==> src/rtl/conv_pkg.sv <==
// ---------------------------------------------------------------------------
// conv_pkg
// Shared definitions for the 2D convolution sequencer:
//   - state_t      : sequencer states (IDLE, RUN, DRAIN, OUT, FIN)
//   - DEF_*        : default image / kernel geometry and address widths
//   - out_dim()    : output dimension of a valid-mode window walk
//   - cnt_w()      : counter width able to hold 0..n-1 (never below 1 bit)
// ---------------------------------------------------------------------------
package conv_pkg;

    localparam int DEF_IMG_W  = 8;
    localparam int DEF_IMG_H  = 8;
    localparam int DEF_K      = 3;
    localparam int DEF_PIX_AW = 6;
    localparam int DEF_WGT_AW = 4;

    typedef enum logic [2:0] {
        IDLE,
        RUN,
        DRAIN,
        OUT,
        FIN
    } state_t;

    // Number of window positions along one axis (valid mode, stride 1).
    function automatic int out_dim(input int img, input int k);
        return img - k + 1;
    endfunction

    // Width of a counter running 0..n-1; a single position still needs 1 bit.
    function automatic int cnt_w(input int n);
        return (n > 1) ? $clog2(n) : 1;
    endfunction

endpackage

==> src/rtl/conv_win_addr_gen.sv <==
// ---------------------------------------------------------------------------
// conv_win_addr_gen
// Window / tap counters and address arithmetic for the convolution walk.
//   clk, rst   : clock, synchronous active-low reset
//   step_tap   : advance tap (j fastest, then i), wrapping to 0 after K*K taps
//   step_pix   : advance output pixel (c fastest, then r), raster order
//   clear      : return all counters to 0 (start of a pass)
//   pix_addr   : (r+i)*IMG_W + (c+j)
//   wgt_addr   : i*K + j
//   last_tap   : current tap is i=j=K-1
//   last_pix   : current output pixel is the bottom-right one
//   r, c       : current output row / column
// ---------------------------------------------------------------------------
module conv_win_addr_gen import conv_pkg::*; #(
    parameter int IMG_W  = DEF_IMG_W,
    parameter int IMG_H  = DEF_IMG_H,
    parameter int K      = DEF_K,
    parameter int PIX_AW = DEF_PIX_AW,
    parameter int WGT_AW = DEF_WGT_AW
) (
    input  logic                                  clk,
    input  logic                                  rst,
    input  logic                                  step_tap,
    input  logic                                  step_pix,
    input  logic                                  clear,
    output logic [PIX_AW-1:0]                     pix_addr,
    output logic [WGT_AW-1:0]                     wgt_addr,
    output logic                                  last_tap,
    output logic                                  last_pix,
    output logic [cnt_w(out_dim(IMG_H, K))-1:0]   r,
    output logic [cnt_w(out_dim(IMG_W, K))-1:0]   c
);

    localparam int OUT_W = out_dim(IMG_W, K);
    localparam int OUT_H = out_dim(IMG_H, K);
    localparam int ROW_W = cnt_w(OUT_H);
    localparam int COL_W = cnt_w(OUT_W);
    localparam int TAP_W = cnt_w(K);

    logic [TAP_W-1:0]  i;
    logic [TAP_W-1:0]  j;
    logic              last_i;
    logic              last_j;
    logic              last_r;
    logic              last_c;
    logic [PIX_AW-1:0] win_row;
    logic [PIX_AW-1:0] win_col;

    assign last_j   = (j == TAP_W'(K - 1));
    assign last_i   = (i == TAP_W'(K - 1));
    assign last_c   = (c == COL_W'(OUT_W - 1));
    assign last_r   = (r == ROW_W'(OUT_H - 1));
    assign last_tap = last_i && last_j;
    assign last_pix = last_r && last_c;

    // Taps wrap back to 0 after the last one, so the next window starts
    // at i=j=0 without needing an explicit clear between pixels.
    always_ff @(posedge clk) begin
        // NOTE: state registers use non-blocking assignments so every
        // counter updates from the same pre-edge values.
        if (!rst) begin
            i <= '0;
            j <= '0;
            r <= '0;
            c <= '0;
        end else if (clear) begin
            i <= '0;
            j <= '0;
            r <= '0;
            c <= '0;
        end else begin
            if (step_tap) begin
                j <= last_j ? '0 : j + TAP_W'(1);
                if (last_j) begin
                    i <= last_i ? '0 : i + TAP_W'(1);
                end
            end
            if (step_pix) begin
                c <= last_c ? '0 : c + COL_W'(1);
                if (last_c) begin
                    r <= last_r ? '0 : r + ROW_W'(1);
                end
            end
        end
    end

    // Every intermediate stays below IMG_W*IMG_H, so PIX_AW bits suffice.
    assign win_row  = PIX_AW'(r) + PIX_AW'(i);
    assign win_col  = PIX_AW'(c) + PIX_AW'(j);
    assign pix_addr = win_row * PIX_AW'(IMG_W) + win_col;
    assign wgt_addr = WGT_AW'(i) * WGT_AW'(K) + WGT_AW'(j);

endmodule

==> src/rtl/conv_acc_ctrl.sv <==
// ---------------------------------------------------------------------------
// conv_acc_ctrl
// Sequencer for the 2D convolution datapath: walks a KxK valid-mode window
// over an IMG_W x IMG_H image, issues memory addresses, steers the
// accumulator and hands each finished window sum downstream.
//   clk, rst   : clock, synchronous active-low reset
//   start      : one-cycle pass request (honoured only in IDLE)
//   busy       : pass in progress (RUN/DRAIN/OUT)
//   done       : one-cycle pulse after the last output is accepted
//   rd_en      : read strobe to pixel and weight memories
//   pix_addr   : pixel memory address
//   wgt_addr   : weight memory address
//   acc_en     : accumulator enable (rd_en delayed by the read latency)
//   acc_load   : accumulator load_new_value (first tap of each window)
//   out_valid  : accumulator holds a complete window sum
//   out_ready  : downstream accepts the current output
//   out_row    : output row index of the current result
//   out_col    : output column index of the current result
// ---------------------------------------------------------------------------
module conv_acc_ctrl import conv_pkg::*; #(
    parameter int IMG_W  = DEF_IMG_W,
    parameter int IMG_H  = DEF_IMG_H,
    parameter int K      = DEF_K,
    parameter int PIX_AW = DEF_PIX_AW,
    parameter int WGT_AW = DEF_WGT_AW
) (
    input  logic                                  clk,
    input  logic                                  rst,
    input  logic                                  start,
    output logic                                  busy,
    output logic                                  done,
    output logic                                  rd_en,
    output logic [PIX_AW-1:0]                     pix_addr,
    output logic [WGT_AW-1:0]                     wgt_addr,
    output logic                                  acc_en,
    output logic                                  acc_load,
    output logic                                  out_valid,
    input  logic                                  out_ready,
    output logic [cnt_w(out_dim(IMG_H, K))-1:0]   out_row,
    output logic [cnt_w(out_dim(IMG_W, K))-1:0]   out_col
);

    localparam int ROW_W = cnt_w(out_dim(IMG_H, K));
    localparam int COL_W = cnt_w(out_dim(IMG_W, K));

    state_t           state;
    state_t           state_next;
    logic             step_tap;
    logic             step_pix;
    logic             clear;
    logic             last_tap;
    logic             last_pix;
    logic [ROW_W-1:0] r;
    logic [COL_W-1:0] c;

    conv_win_addr_gen #(
        .IMG_W  (IMG_W),
        .IMG_H  (IMG_H),
        .K      (K),
        .PIX_AW (PIX_AW),
        .WGT_AW (WGT_AW)
    ) u_addr_gen (
        .clk      (clk),
        .rst      (rst),
        .step_tap (step_tap),
        .step_pix (step_pix),
        .clear    (clear),
        .pix_addr (pix_addr),
        .wgt_addr (wgt_addr),
        .last_tap (last_tap),
        .last_pix (last_pix),
        .r        (r),
        .c        (c)
    );

    always_ff @(posedge clk) begin
        if (!rst) begin
            state <= IDLE;
        end else begin
            state <= state_next;
        end
    end

    always_comb begin
        // NOTE: every signal driven here gets a default first, so no path
        // through the case can leave one unassigned and infer a latch.
        state_next = state;
        step_tap   = 1'b0;
        step_pix   = 1'b0;
        clear      = 1'b0;
        unique case (state)
            IDLE: begin
                if (start) begin
                    state_next = RUN;
                    clear      = 1'b1;
                end
            end
            RUN: begin
                step_tap = 1'b1;
                if (last_tap) begin
                    state_next = DRAIN;
                end
            end
            DRAIN: begin
                state_next = OUT;
            end
            OUT: begin
                if (out_ready) begin
                    if (last_pix) begin
                        state_next = FIN;
                        clear      = 1'b1;
                    end else begin
                        state_next = RUN;
                        step_pix   = 1'b1;
                    end
                end
            end
            FIN: begin
                state_next = IDLE;
            end
            default: begin
                state_next = IDLE;
            end
        endcase
    end

    assign rd_en = (state == RUN);

    // Registered outputs are loaded from the next state so they line up
    // with the state they describe. acc_en/acc_load follow the issue cycle
    // by one clock to match the synchronous memory read latency; a zero
    // weight address marks the first tap of a window.
    always_ff @(posedge clk) begin
        if (!rst) begin
            busy      <= 1'b0;
            done      <= 1'b0;
            acc_en    <= 1'b0;
            acc_load  <= 1'b0;
            out_valid <= 1'b0;
            out_row   <= '0;
            out_col   <= '0;
        end else begin
            busy      <= (state_next inside {RUN, DRAIN, OUT});
            done      <= (state_next == FIN);
            acc_en    <= rd_en;
            acc_load  <= rd_en && (wgt_addr == '0);
            out_valid <= (state_next == OUT);
            out_row   <= (state_next == OUT) ? r : '0;
            out_col   <= (state_next == OUT) ? c : '0;
        end
    end

endmodule

==> config.mk <==
export PLATFORM = asap7
export DESIGN_NAME = conv_acc_ctrl
export DESIGN_NICKNAME = d
export VERILOG_FILES = /design/src/rtl/conv_pkg.sv /design/src/rtl/conv_win_addr_gen.sv /design/src/rtl/conv_acc_ctrl.sv
export SDC_FILE = /design/constraint.sdc
export NUM_CORES = 1
export LEC_CHECK = 0
export BUFFER_PORTS_ARGS = -buffer_cell BUFx2_ASAP7_75t_R
export CAP_MARGIN = 40
export CORE_MARGIN = 1.2
export CORE_UTILIZATION = 59
export CORNER = TC
export DETAILED_ROUTE_END_ITERATION = 8
export GPL_TIMING_DRIVEN = 0
export PLACE_DENSITY_LB_ADDON = 0.2
export SYNTH_ARGS = -nofsm -noshare
export SYNTH_HDL_FRONTEND = slang
export SYNTH_SLANG_ARGS = --single-unit
==> constraint.sdc <==
# times in ps, capacitances in fF
create_clock -name clk -period 620 [get_ports clk]
set_input_delay 186 -clock clk [delete_from_list [all_inputs] [get_ports clk]]
set_output_delay 186 -clock clk [all_outputs]
set_load 2 [all_outputs]
==> results of run 1 <==
[registers in the layout (all words and copies together), names as in the netlist]
register,flops
acc_load,1
u_addr_gen.i,2
out_col,3
u_addr_gen.j,2
u_addr_gen.c,3
out_valid,1
acc_en,1
state,3
u_addr_gen.r,3
busy,1
out_row,3
[layer usage]
metal / up-vias / share of wire (%) / GRT usage, %
M1: 526 / - / -
M2: 681 / 35 / 12.6
M3: 86 / 50 / 13.6
M4: 25 / 7.2 / 1.91
M5: 0 / 6.9 / 3.29
M6: 0 / 0 / 0
M7: - / 0 / 0
[path summary, 6_finish.rpt]
path                                      start              end  slack (ps)
worst max register to register  u_addr_gen.i[1]         acc_load         355
worst min-delay path            u_addr_gen.j[1]  u_addr_gen.j[1]          78
worst min register to register  u_addr_gen.j[1]  u_addr_gen.j[1]          78
worst max-delay path            u_addr_gen.i[1]      wgt_addr[1]          86
[worst reg2reg max path: cells and delay by family, from the launching register on]
kind          cells  stage delay, ps
flops             1              88
buf+inv           1              36
fa+ha+maj         1              79
simple gates      1              52
[through the flow]
| step | cells | worst slack, ps | area [sq um] | power (W) |
|---|---|---|---|---|
| 4_1_cts | 208 | 86.5 | 21.3 | 0.0000770 |
| 2_1_floorplan | 141 | 187 | 18.0 | 0.0000519 |
| 5_1_grt | 208 | 70.1 | 21.3 | 0.0000788 |
| 6_report | 208 | 86.0 | 21.3 | 0.0000766 |
| 3_3_place_gp | 204 | 154 | 20.9 | 0.0000538 |
| 3_5_place_dp | 204 | 148 | 20.9 | 0.0000539 |
[cell usage in the layout, fill, tap and decap left out]
cell type / n
BUFx2_ASAP7_75t_R: 30
INVx1_ASAP7_75t_R: 25
DFFHQNx1_ASAP7_75t_R: 23
AND3x1_ASAP7_75t_R: 10
AND2x2_ASAP7_75t_R: 9
OA21x2_ASAP7_75t_R: 9
NOR2x1_ASAP7_75t_R: 6
OR2x2_ASAP7_75t_R: 5
AND5x1_ASAP7_75t_R: 5
XOR2x2_ASAP7_75t_R: 4
XNOR2x2_ASAP7_75t_R: 4
OR3x1_ASAP7_75t_R: 4
OAI21x1_ASAP7_75t_R: 4
OR4x1_ASAP7_75t_R: 4
AND4x1_ASAP7_75t_R: 4
OA211x2_ASAP7_75t_R: 4
NAND2x1_ASAP7_75t_R: 3
BUFx6f_ASAP7_75t_R: 3
AO21x1_ASAP7_75t_R: 3
FAx1_ASAP7_75t_R: 3
OR5x1_ASAP7_75t_R: 2
AND4x2_ASAP7_75t_R: 2
OA31x2_ASAP7_75t_R: 2
INVx2_ASAP7_75t_R: 1
BUFx10_ASAP7_75t_R: 1
[cells by family (layout without fill, tap and decap cells)]
family          after synthesis  in the layout  share of synthesized area [%]
fa+ha+maj                     3              3                           3.40
buf+inv                      31             60                           9.64
xor+xnor                      8              8                           7.13
compound gates               22             22                           14.2
flops                        23             23                           37.3
simple gates                 54             54                           28.4
[layout make-up]
| type | count | area (sq um) |
|---|---|---|
| Tap cell | 38 | 1.11 |
| Fill cell | 141 | 6.63 |
| Sequential cell | 23 | 6.71 |
| Clock buffer | 4 | 0.423 |
| Timing Repair Buffer | 25 | 1.82 |
| Inverter | 26 | 1.15 |
| Buffer | 5 | 0.583 |
| Multi-Input combinational cell | 87 | 9.55 |
[power by group through the flow]
stage / combinational (W) / clock [W] / sequential, W
4_1_cts: 0.00000701 / 0.0000251 / 0.0000449
5_1_grt: 0.00000735 / 0.0000265 / 0.0000449
2_1_floorplan: 0.00000510 / 0 / 0.0000468
3_5_place_dp: 0.00000698 / 0 / 0.0000469
6_report: 0.00000699 / 0.0000247 / 0.0000449
3_3_place_gp: 0.00000690 / 0 / 0.0000469
==> impl_metrics.yaml, run 1 <==
run_status:
  outcome: "finished clean"
worst_setup_path:
  timing.critical_path.slowest_cell_delay_ps: 88
  cp-end-kind: "output port"
  timing.critical_path.required_ps: 434
  worst-path-stages: 5
  timing.setup.critical_path_class: "reg2out"
  cell_depth_of_the_worst_flop_to_flop_path: 3
  worst_path_cell_with_the_longest_stage_delay: "DFFHQNx1_ASAP7_75t_R"
  crit_path_cell_trace: "INVx1 -> FAx1 -> OR3x1 -> AND2x2 -> BUFx2"
  crit_path_start_kind: "register"
  critical_path.top_delay_family: "flip-flops"
  path_buf_inv: 2
  worst-path-max-fanout: 8
  worstPathArrival_ps: 348
grt:
  grt_start_max_net_pins: 14
  first_global_vias: 1225
  grtUsageTotal_pct: 6.44
  globalRouteOverflowTotal: 0
  global_route_wire_length_before_repair_microns: 508
synthesis:
  synthDistinctLibCells: 24
  synthMostInstantiatedCell: "INVx1_ASAP7_75t_R"
  mappedNetlistNets: 148
  number_of_instances_in_the_synthesized_netlist: 141
  ys_async_sr_fraction_pct: 0
  ys_seq_elements: 23
  synth-main-ff-cell: "DFFHQNx1_ASAP7_75t_R"
  post_synth_most_frequent_cells: "INVx1_ASAP7_75t_R, DFFHQNx1_ASAP7_75t_R, AND3x1_ASAP7_75t_R, AND2x2_ASAP7_75t_R, OA21x2_ASAP7_75t_R"
  yosys-top-cells-area: "DFFHQNx1_ASAP7_75t_R, INVx1_ASAP7_75t_R, OA21x2_ASAP7_75t_R"
  post_synth.cell_area_avg_sq_um: 0.128
  synth.cell_area_sq_um: 18.0
  ys_warn_count: 1
  synth-seq-area-share_pct: 37.3
  synth_top_area_share_pct: 37.3
  yosysTopAreaCell: "DFFHQNx1_ASAP7_75t_R"
power_and_ir_drop:
  leakage_component_of_the_power_nw: 21.4
  switching_power_w: 0.0000171
  power.ir.vdd_worst_mv: 2.31
  netSwitchingFraction_pct: 22.4
  clkPwrFrac_pct: 32.2
  pwr-share-seq_pct: 58.6
  p_int_w: 0.0000594
  power_per_cell_area_mw_per_mm2: 3590
  combinationalPowerShare_pct: 9.1
timing:
  slew_headroom_pct: 73.3
  finalCriticalPeriod_ps: 534
  fin_worst_skew_ps: 4.24
  report.final.hold_viol_count: 0
  fin_hold_ws_ps: 78.3
  setup-violations-final: 0
  unrepaired_setup_endpoints_after_global_routing: "false"
  max_freq_ghz: 1.87
  setup-tns-final_ps: 0
  timing_max_transition_violations_final: 0
  timing.final.crit_share_pct: 86.1
  timing_worst_slew_pin_value_ps: 85.6
routing:
  drt_iter0_drc: 6
  route.layer.m2.wl_microns: 107
  wl_m4_microns: 22
  dr_wl_m3_microns: 152
  dr_total_vias: 1318
  drt_wl_total_microns: 304
  drc: 0
  post_drt_via_cell_ratio: 6.34
  dr.pass1.iters: 2
  ant_nets: 0
  post_drt_wl_per_cell_microns: 1.46
clock_network:
  cts_root_buffer: "BUFx2_ASAP7_75t_R"
  ctsResizeCount: 0
  cts_post_setup_buffers_inserted: 0
  buffer_depth_of_the_longest_clock_path: 2
  worstSkewPairLatency_ps: 48
  path_clk_slew_ps: 38
  number_of_clock_sinks_seen_by_cts: 23
  cts_tree: "built"
  cts_inserted_buffers: 3
  htree_levels: 1
  cts-hold-fix-buffers: 0
finish:
  layout.nets: 178
  post_route_cells_drive_above_1_share_pct: 43.5
  area.growth.synth_to_final_pct: 18.6
  finalCoreUtilization_pct: 76.3
  antenna_cells_inserted: 0
placed_design:
  buffer_ports.inserted: 25
  gp_congestion: 0.480
  detailedPlacementHpwl_microns: 249
die:
  die_h_microns: 7.92
  pin_count: 26
  fp.coreArea_sq_um: 28.0
  start_util_pct: 64.3
  placement_rows: 19
  die-area_sq_um: 62.8
  die_width_microns: 7.92
run:
  count_of_max_cap_constraint_violations: 0
min_path:
  timing.hold.worst_path_depth: 2
  hold_path_class: "reg2reg"
No activity file was read; power rests on OpenSTA's default activity.
==> run 2, diff against run 1 <==
--- a/config.mk
+++ b/config.mk
@@ -8,7 +8,7 @@
 export BUFFER_PORTS_ARGS = -buffer_cell BUFx2_ASAP7_75t_R
 export CAP_MARGIN = 40
 export CORE_MARGIN = 1.2
-export CORE_UTILIZATION = 59
+export CORE_UTILIZATION = 32
 export CORNER = TC
 export DETAILED_ROUTE_END_ITERATION = 8
 export GPL_TIMING_DRIVEN = 0
==> run 2 against run 1 <==
Net effect: sequential cell count did not move; non-clock buffer count did not move; sequential share of layout area fell by 0.67 points; setup slack improved by 1.5 ps; power rose by 0.26%; combinational power barely moved; via count fell by 1.9%; hold slack got worse by 1.7 ps; clock power barely moved; register-to-register slack barely moved; cell area rose by 2.2%.
==> impl_metrics.yaml, run 2 (synthesis results as in run 1) <==
worst_setup_path:
  cp-end-kind: "output port"
  timing.critical_path.slowest_cell_delay_ps: 87
  worstPathArrival_ps: 346
  timing.setup.critical_path_class: "reg2out"
  timing.critical_path.required_ps: 434
  worst_path_cell_with_the_longest_stage_delay: "DFFHQNx1_ASAP7_75t_R"
  worst-path-max-fanout: 8
  crit_path_cell_trace: "INVx1 -> FAx1 -> OR3x1 -> AND2x2 -> BUFx2"
  crit_path_start_kind: "register"
run:
  count_of_max_cap_constraint_violations: 0
timing:
  max_freq_ghz: 1.88
  setup-violations-final: 0
  fin_worst_skew_ps: 5.86
  timing_worst_slew_pin_value_ps: 86.2
  report.final.hold_viol_count: 0
  post-route-worst-setup-slack_ps: 87.5
  timing.final.crit_share_pct: 85.9
  finalCriticalPeriod_ps: 532
  timing_max_transition_violations_final: 0
  setup-tns-final_ps: 0
  unrepaired_setup_endpoints_after_global_routing: "false"
  slew_headroom_pct: 73.1
routing:
  ant_nets: 0
  drt_iter0_drc: 32
  post_drt_wl_per_cell_microns: 1.50
  drt_wl_total_microns: 335
  drc: 0
  dr_total_vias: 1293
  dr.pass1.iters: 2
  post_drt_via_cell_ratio: 5.77
finish:
  antenna_cells_inserted: 0
  layout.nets: 178
  post_route_cells_drive_above_1_share_pct: 43.5
  regArea_sq_um: 6.71
  finalCoreUtilization_pct: 40.2
  filler_cells_inserted: 275
  mostFrequentLayoutCell: "BUFx2_ASAP7_75t_R"
  layout.cells.most_common_list: "BUFx2_ASAP7_75t_R, INVx1_ASAP7_75t_R, DFFHQNx1_ASAP7_75t_R, AND3x1_ASAP7_75t_R"
  area_of_combinational_cells_with_multiple_inputs_sq_um: 9.55
  area.growth.synth_to_final_pct: 21.2
grt:
  first_global_vias: 1219
  grt_start_max_net_pins: 14
  global_route_wire_length_before_repair_microns: 569
  globalRouteOverflowTotal: 0
  grtUsageTotal_pct: 4.40
power_and_ir_drop:
  power_per_cell_area_mw_per_mm2: 3520
  p_int_w: 0.0000594
  switching_power_w: 0.0000173
  netSwitchingFraction_pct: 22.6
  pwr-share-seq_pct: 58.5
  clkPwrFrac_pct: 32.4
  combinationalPowerShare_pct: 9.1
  power.ir.vdd_worst_mv: 0.838
  leakage_component_of_the_power_nw: 21.4
clock_network:
  number_of_clock_sinks_seen_by_cts: 23
  cts_inserted_buffers: 3
  worstSkewPairLatency_ps: 49
  cts_tree: "built"
  buffer_depth_of_the_longest_clock_path: 2
  path_clk_slew_ps: 37
  cts_root_buffer: "BUFx2_ASAP7_75t_R"
  ctsResizeCount: 0
  htree_levels: 1
  cts_post_setup_buffers_inserted: 0
  cts-hold-fix-buffers: 0
die:
  start_util_pct: 33.1
  fp.coreArea_sq_um: 54.3
  die_width_microns: 9.90
  die-area_sq_um: 98.0
  die_h_microns: 9.90
  pin_count: 26
  placement_rows: 27
placed_design:
  detailedPlacementHpwl_microns: 263
  dpl_worst_slack_ps: 148
  gp_congestion: 0.496
  buffer_ports.inserted: 25
min_path:
  hold_path_class: "reg2reg"
run_status:
  outcome: "finished clean"
run 2: power by group through the flow:
stage	logic [W]	registers [W]	clock network, W
after floorplan	0.00000510	0.0000468	0
after global placement	0.00000705	0.0000469	0
after detailed placement	0.00000705	0.0000469	0
after CTS	0.00000708	0.0000449	0.0000255
after global routing	0.00000741	0.0000449	0.0000270
final	0.00000700	0.0000449	0.0000249
run 2: worst paths after layout:
check | slack [ps] | end | startpoint | cells after the start
max reg2reg | 354 | acc_load | u_addr_gen.i[1] | 3
min reg2reg | 77 | u_addr_gen.j[1] | u_addr_gen.j[1] | 2
min | 77 | u_addr_gen.j[1] | u_addr_gen.j[1] | 2
max | 88 | wgt_addr[1] | u_addr_gen.i[1] | 5
run 2: per-stage QoR:
| step | cells | total power, W | hold WS (ps) | instance area [sq um] |
|---|---|---|---|---|
| 2_1_floorplan | 141 | 0.0000519 | 74.0 | 18.0 |
| 3_3_place_gp | 220 | 0.0000540 | 77.5 | 21.4 |
| 3_5_place_dp | 220 | 0.0000540 | 78.4 | 21.4 |
| 4_1_cts | 224 | 0.0000775 | 76.8 | 21.8 |
| 5_1_grt | 224 | 0.0000793 | 79.8 | 21.8 |
| 6_report | 224 | 0.0000768 | 76.6 | 21.8 |
run 2: layout make-up:
cell class	instances	share of cell area, %
Buffer	5	2.67
Clock buffer	4	1.94
Inverter	26	5.28
Multi-Input combinational cell	87	43.8
Sequential cell	23	30.7
Tap cell	54	7.22
Timing Repair Buffer	25	8.36
run 2: worst max-delay path: cells and delay by family, from the launching register on:
kind                       cells  cell delay, ps
adders and majority gates      1              83
and+or+nand+nor                2              70
buffers and inverters          2              56
DFF                            1              87
run 2: metal layers:
| layer | vias to the layer above | routed length (microns) | global-route usage [%] |
|---|---|---|---|
| M7 | - | 0 | 0 |
| M6 | 0 | 0 | 0 |
| M5 | 0 | 8 | 1.58 |
| M4 | 13 | 32 | 1.64 |
| M3 | 70 | 142 | 7.54 |
| M2 | 684 | 152 | 10.8 |
| M1 | 526 | - | - |
==> run 3, diff against run 2 <==
--- a/config.mk
+++ b/config.mk
@@ -8,7 +8,7 @@
 export BUFFER_PORTS_ARGS = -buffer_cell BUFx2_ASAP7_75t_R
 export CAP_MARGIN = 40
 export CORE_MARGIN = 1.2
-export CORE_UTILIZATION = 32
+export CORE_UTILIZATION = 40
 export CORNER = TC
 export DETAILED_ROUTE_END_ITERATION = 8
 export GPL_TIMING_DRIVEN = 0
==> run 3 against run 2 <==
Net effect: utilization grew 9.8 points; sequential share of layout area grew 0.44 points; cell area shrank 1.4%; global-route usage grew 0.57 points; final cell count shrank 2.7%; critical path type unchanged; critical endpoint unchanged; largest cell class unchanged; highest routed layer unchanged.
==> impl_metrics.yaml, run 3 (synthesis results as in run 1) <==
run_status:
  outcome: "finished clean"
finish:
  layout.nets: 178
  area_of_combinational_cells_with_multiple_inputs_sq_um: 9.55
  final_design_area_no_fill_sq_um: 21.5
  regArea_sq_um: 6.71
  mostFrequentLayoutCell: "BUFx2_ASAP7_75t_R"
  area.growth.synth_to_final_pct: 19.5
  layout.cells.most_common_list: "BUFx2_ASAP7_75t_R, INVx1_ASAP7_75t_R, DFFHQNx1_ASAP7_75t_R, AND3x1_ASAP7_75t_R"
  antenna_cells_inserted: 0
  filler_cells_inserted: 226
  post_route_cells_drive_above_1_share_pct: 43.5
min_path:
  hold-path-endpoint: "u_addr_gen.j[1]"
  timing.hold.worst_path_depth: 2
  hold_path_class: "reg2reg"
  holdCritStartpoint: "u_addr_gen.j[1]"
die:
  fp.coreArea_sq_um: 43.0
  die_h_microns: 9.11
  die_width_microns: 9.11
  die-area_sq_um: 82.9
  start_util_pct: 41.8
  placement_rows: 24
  pin_count: 26
clock_network:
  buffer_depth_of_the_longest_clock_path: 2
  cts-hold-fix-buffers: 0
  worstSkewPairLatency_ps: 47
  number_of_clock_sinks_seen_by_cts: 23
  cts_tree: "built"
  htree_levels: 1
  cts_root_buffer: "BUFx2_ASAP7_75t_R"
  ctsResizeCount: 0
  cts_post_setup_buffers_inserted: 0
  cts_inserted_buffers: 3
  path_clk_slew_ps: 38
placed_design:
  placed_cell_area_sq_um: 21.2
  gp_congestion: 0.479
  detailedPlacementHpwl_microns: 253
  buffer_ports.inserted: 25
  dpl_worst_slack_ps: 148
grt:
  global_route_wire_length_before_repair_microns: 532
  first_global_vias: 1212
  grt_start_max_net_pins: 13
  grtUsageTotal_pct: 4.97
  globalRouteOverflowTotal: 0
run:
  count_of_max_cap_constraint_violations: 0
timing:
  fin_hold_ws_ps: 76.8
  timing_max_transition_violations_final: 0
  max_freq_ghz: 1.88
  report.final.hold_viol_count: 0
  setup-violations-final: 0
  unrepaired_setup_endpoints_after_global_routing: "false"
  finalCriticalPeriod_ps: 531
  setup-tns-final_ps: 0
  post-route-worst-setup-slack_ps: 89.2
  timing_worst_slew_pin_value_ps: 85.3
  fin_worst_skew_ps: 4.48
  slew_headroom_pct: 73.3
  timing.final.crit_share_pct: 85.6
routing:
  dr.pass1.iters: 2
  drt_iter0_drc: 31
  drc: 0
  drt_wl_total_microns: 314
  post_drt_wl_per_cell_microns: 1.44
  ant_nets: 0
  post_drt_via_cell_ratio: 5.58
  dr_total_vias: 1216
power_and_ir_drop:
  leakage_component_of_the_power_nw: 21.2
  power_per_cell_area_mw_per_mm2: 3300
  power.ir.vdd_worst_mv: 0.750
worst_setup_path:
  cell_depth_of_the_worst_flop_to_flop_path: 3
  cp-end-kind: "output port"
  rr_startpoint: "u_addr_gen.i[1]"
  worstReg2RegEnd: "acc_load"
  regToRegSetupSlack_ps: 357
  timing.critical_path.required_ps: 434
  worst-path-max-fanout: 8
  crit_path_start_kind: "register"
  timing.setup.critical_path_class: "reg2out"
  worstPathArrival_ps: 345
run 3: changes by cell type in the layout (fill, tap and decap cells not counted):
cell and delta:
BUFx10_ASAP7_75t_R -1, BUFx2_ASAP7_75t_R +1
run 3: final cells by class:
cell class	instances	area share [%]
plain buffers	5	2.71
clock buffers	4	1.36
well taps	48	6.51
multi-input cells	87	44.4
flip-flops and latches	23	31.2
repair buffers	25	8.47
inverters	26	5.36
run 3: worst max-delay path by stage:
stage | start | cells after the start | endpoint
after detailed placement | u_addr_gen.i[1] | 5 | wgt_addr[1]
after CTS | u_addr_gen.i[1] | 5 | wgt_addr[1]
final | u_addr_gen.i[1] | 5 | wgt_addr[1]
after global routing | u_addr_gen.i[1] | 5 | wgt_addr[1]
after global placement | u_addr_gen.i[1] | 5 | wgt_addr[1]
after floorplan | u_addr_gen.i[1] | 4 | wgt_addr[1]
run 3: power by group:
group / switching (W) / internal (W) / total, W
combinational: 0.00000360 / 0.00000332 / 0.00000694
sequential: 0.000000570 / 0.0000443 / 0.0000449
clock: 0.0000124 / 0.00000661 / 0.0000190
run 3: layer usage:
metal,track usage (%),wire length [microns]
M2,10.9,126
M3,9.77,145
M4,1.94,37
M5,1.44,4
M6,0,0
M7,0,0
run 3: per-stage QoR:
stage                     std cells  util (%)  total power [W]
after global placement          214      49.3        0.0000539
after global routing            218      50.0        0.0000730
after floorplan                 141         -        0.0000519
after CTS                       218      50.0        0.0000714
after detailed placement        214      49.3        0.0000539
final                           218      50.0        0.0000709
run 3: critical path, cell delays in order, from the launching register on:
cell and delay, ps:
DFFHQNx1_ASAP7_75t_R 88, INVx1_ASAP7_75t_R 35, FAx1_ASAP7_75t_R 82, OR3x1_ASAP7_75t_R 46, AND2x2_ASAP7_75t_R 24, BUFx2_ASAP7_75t_R 21
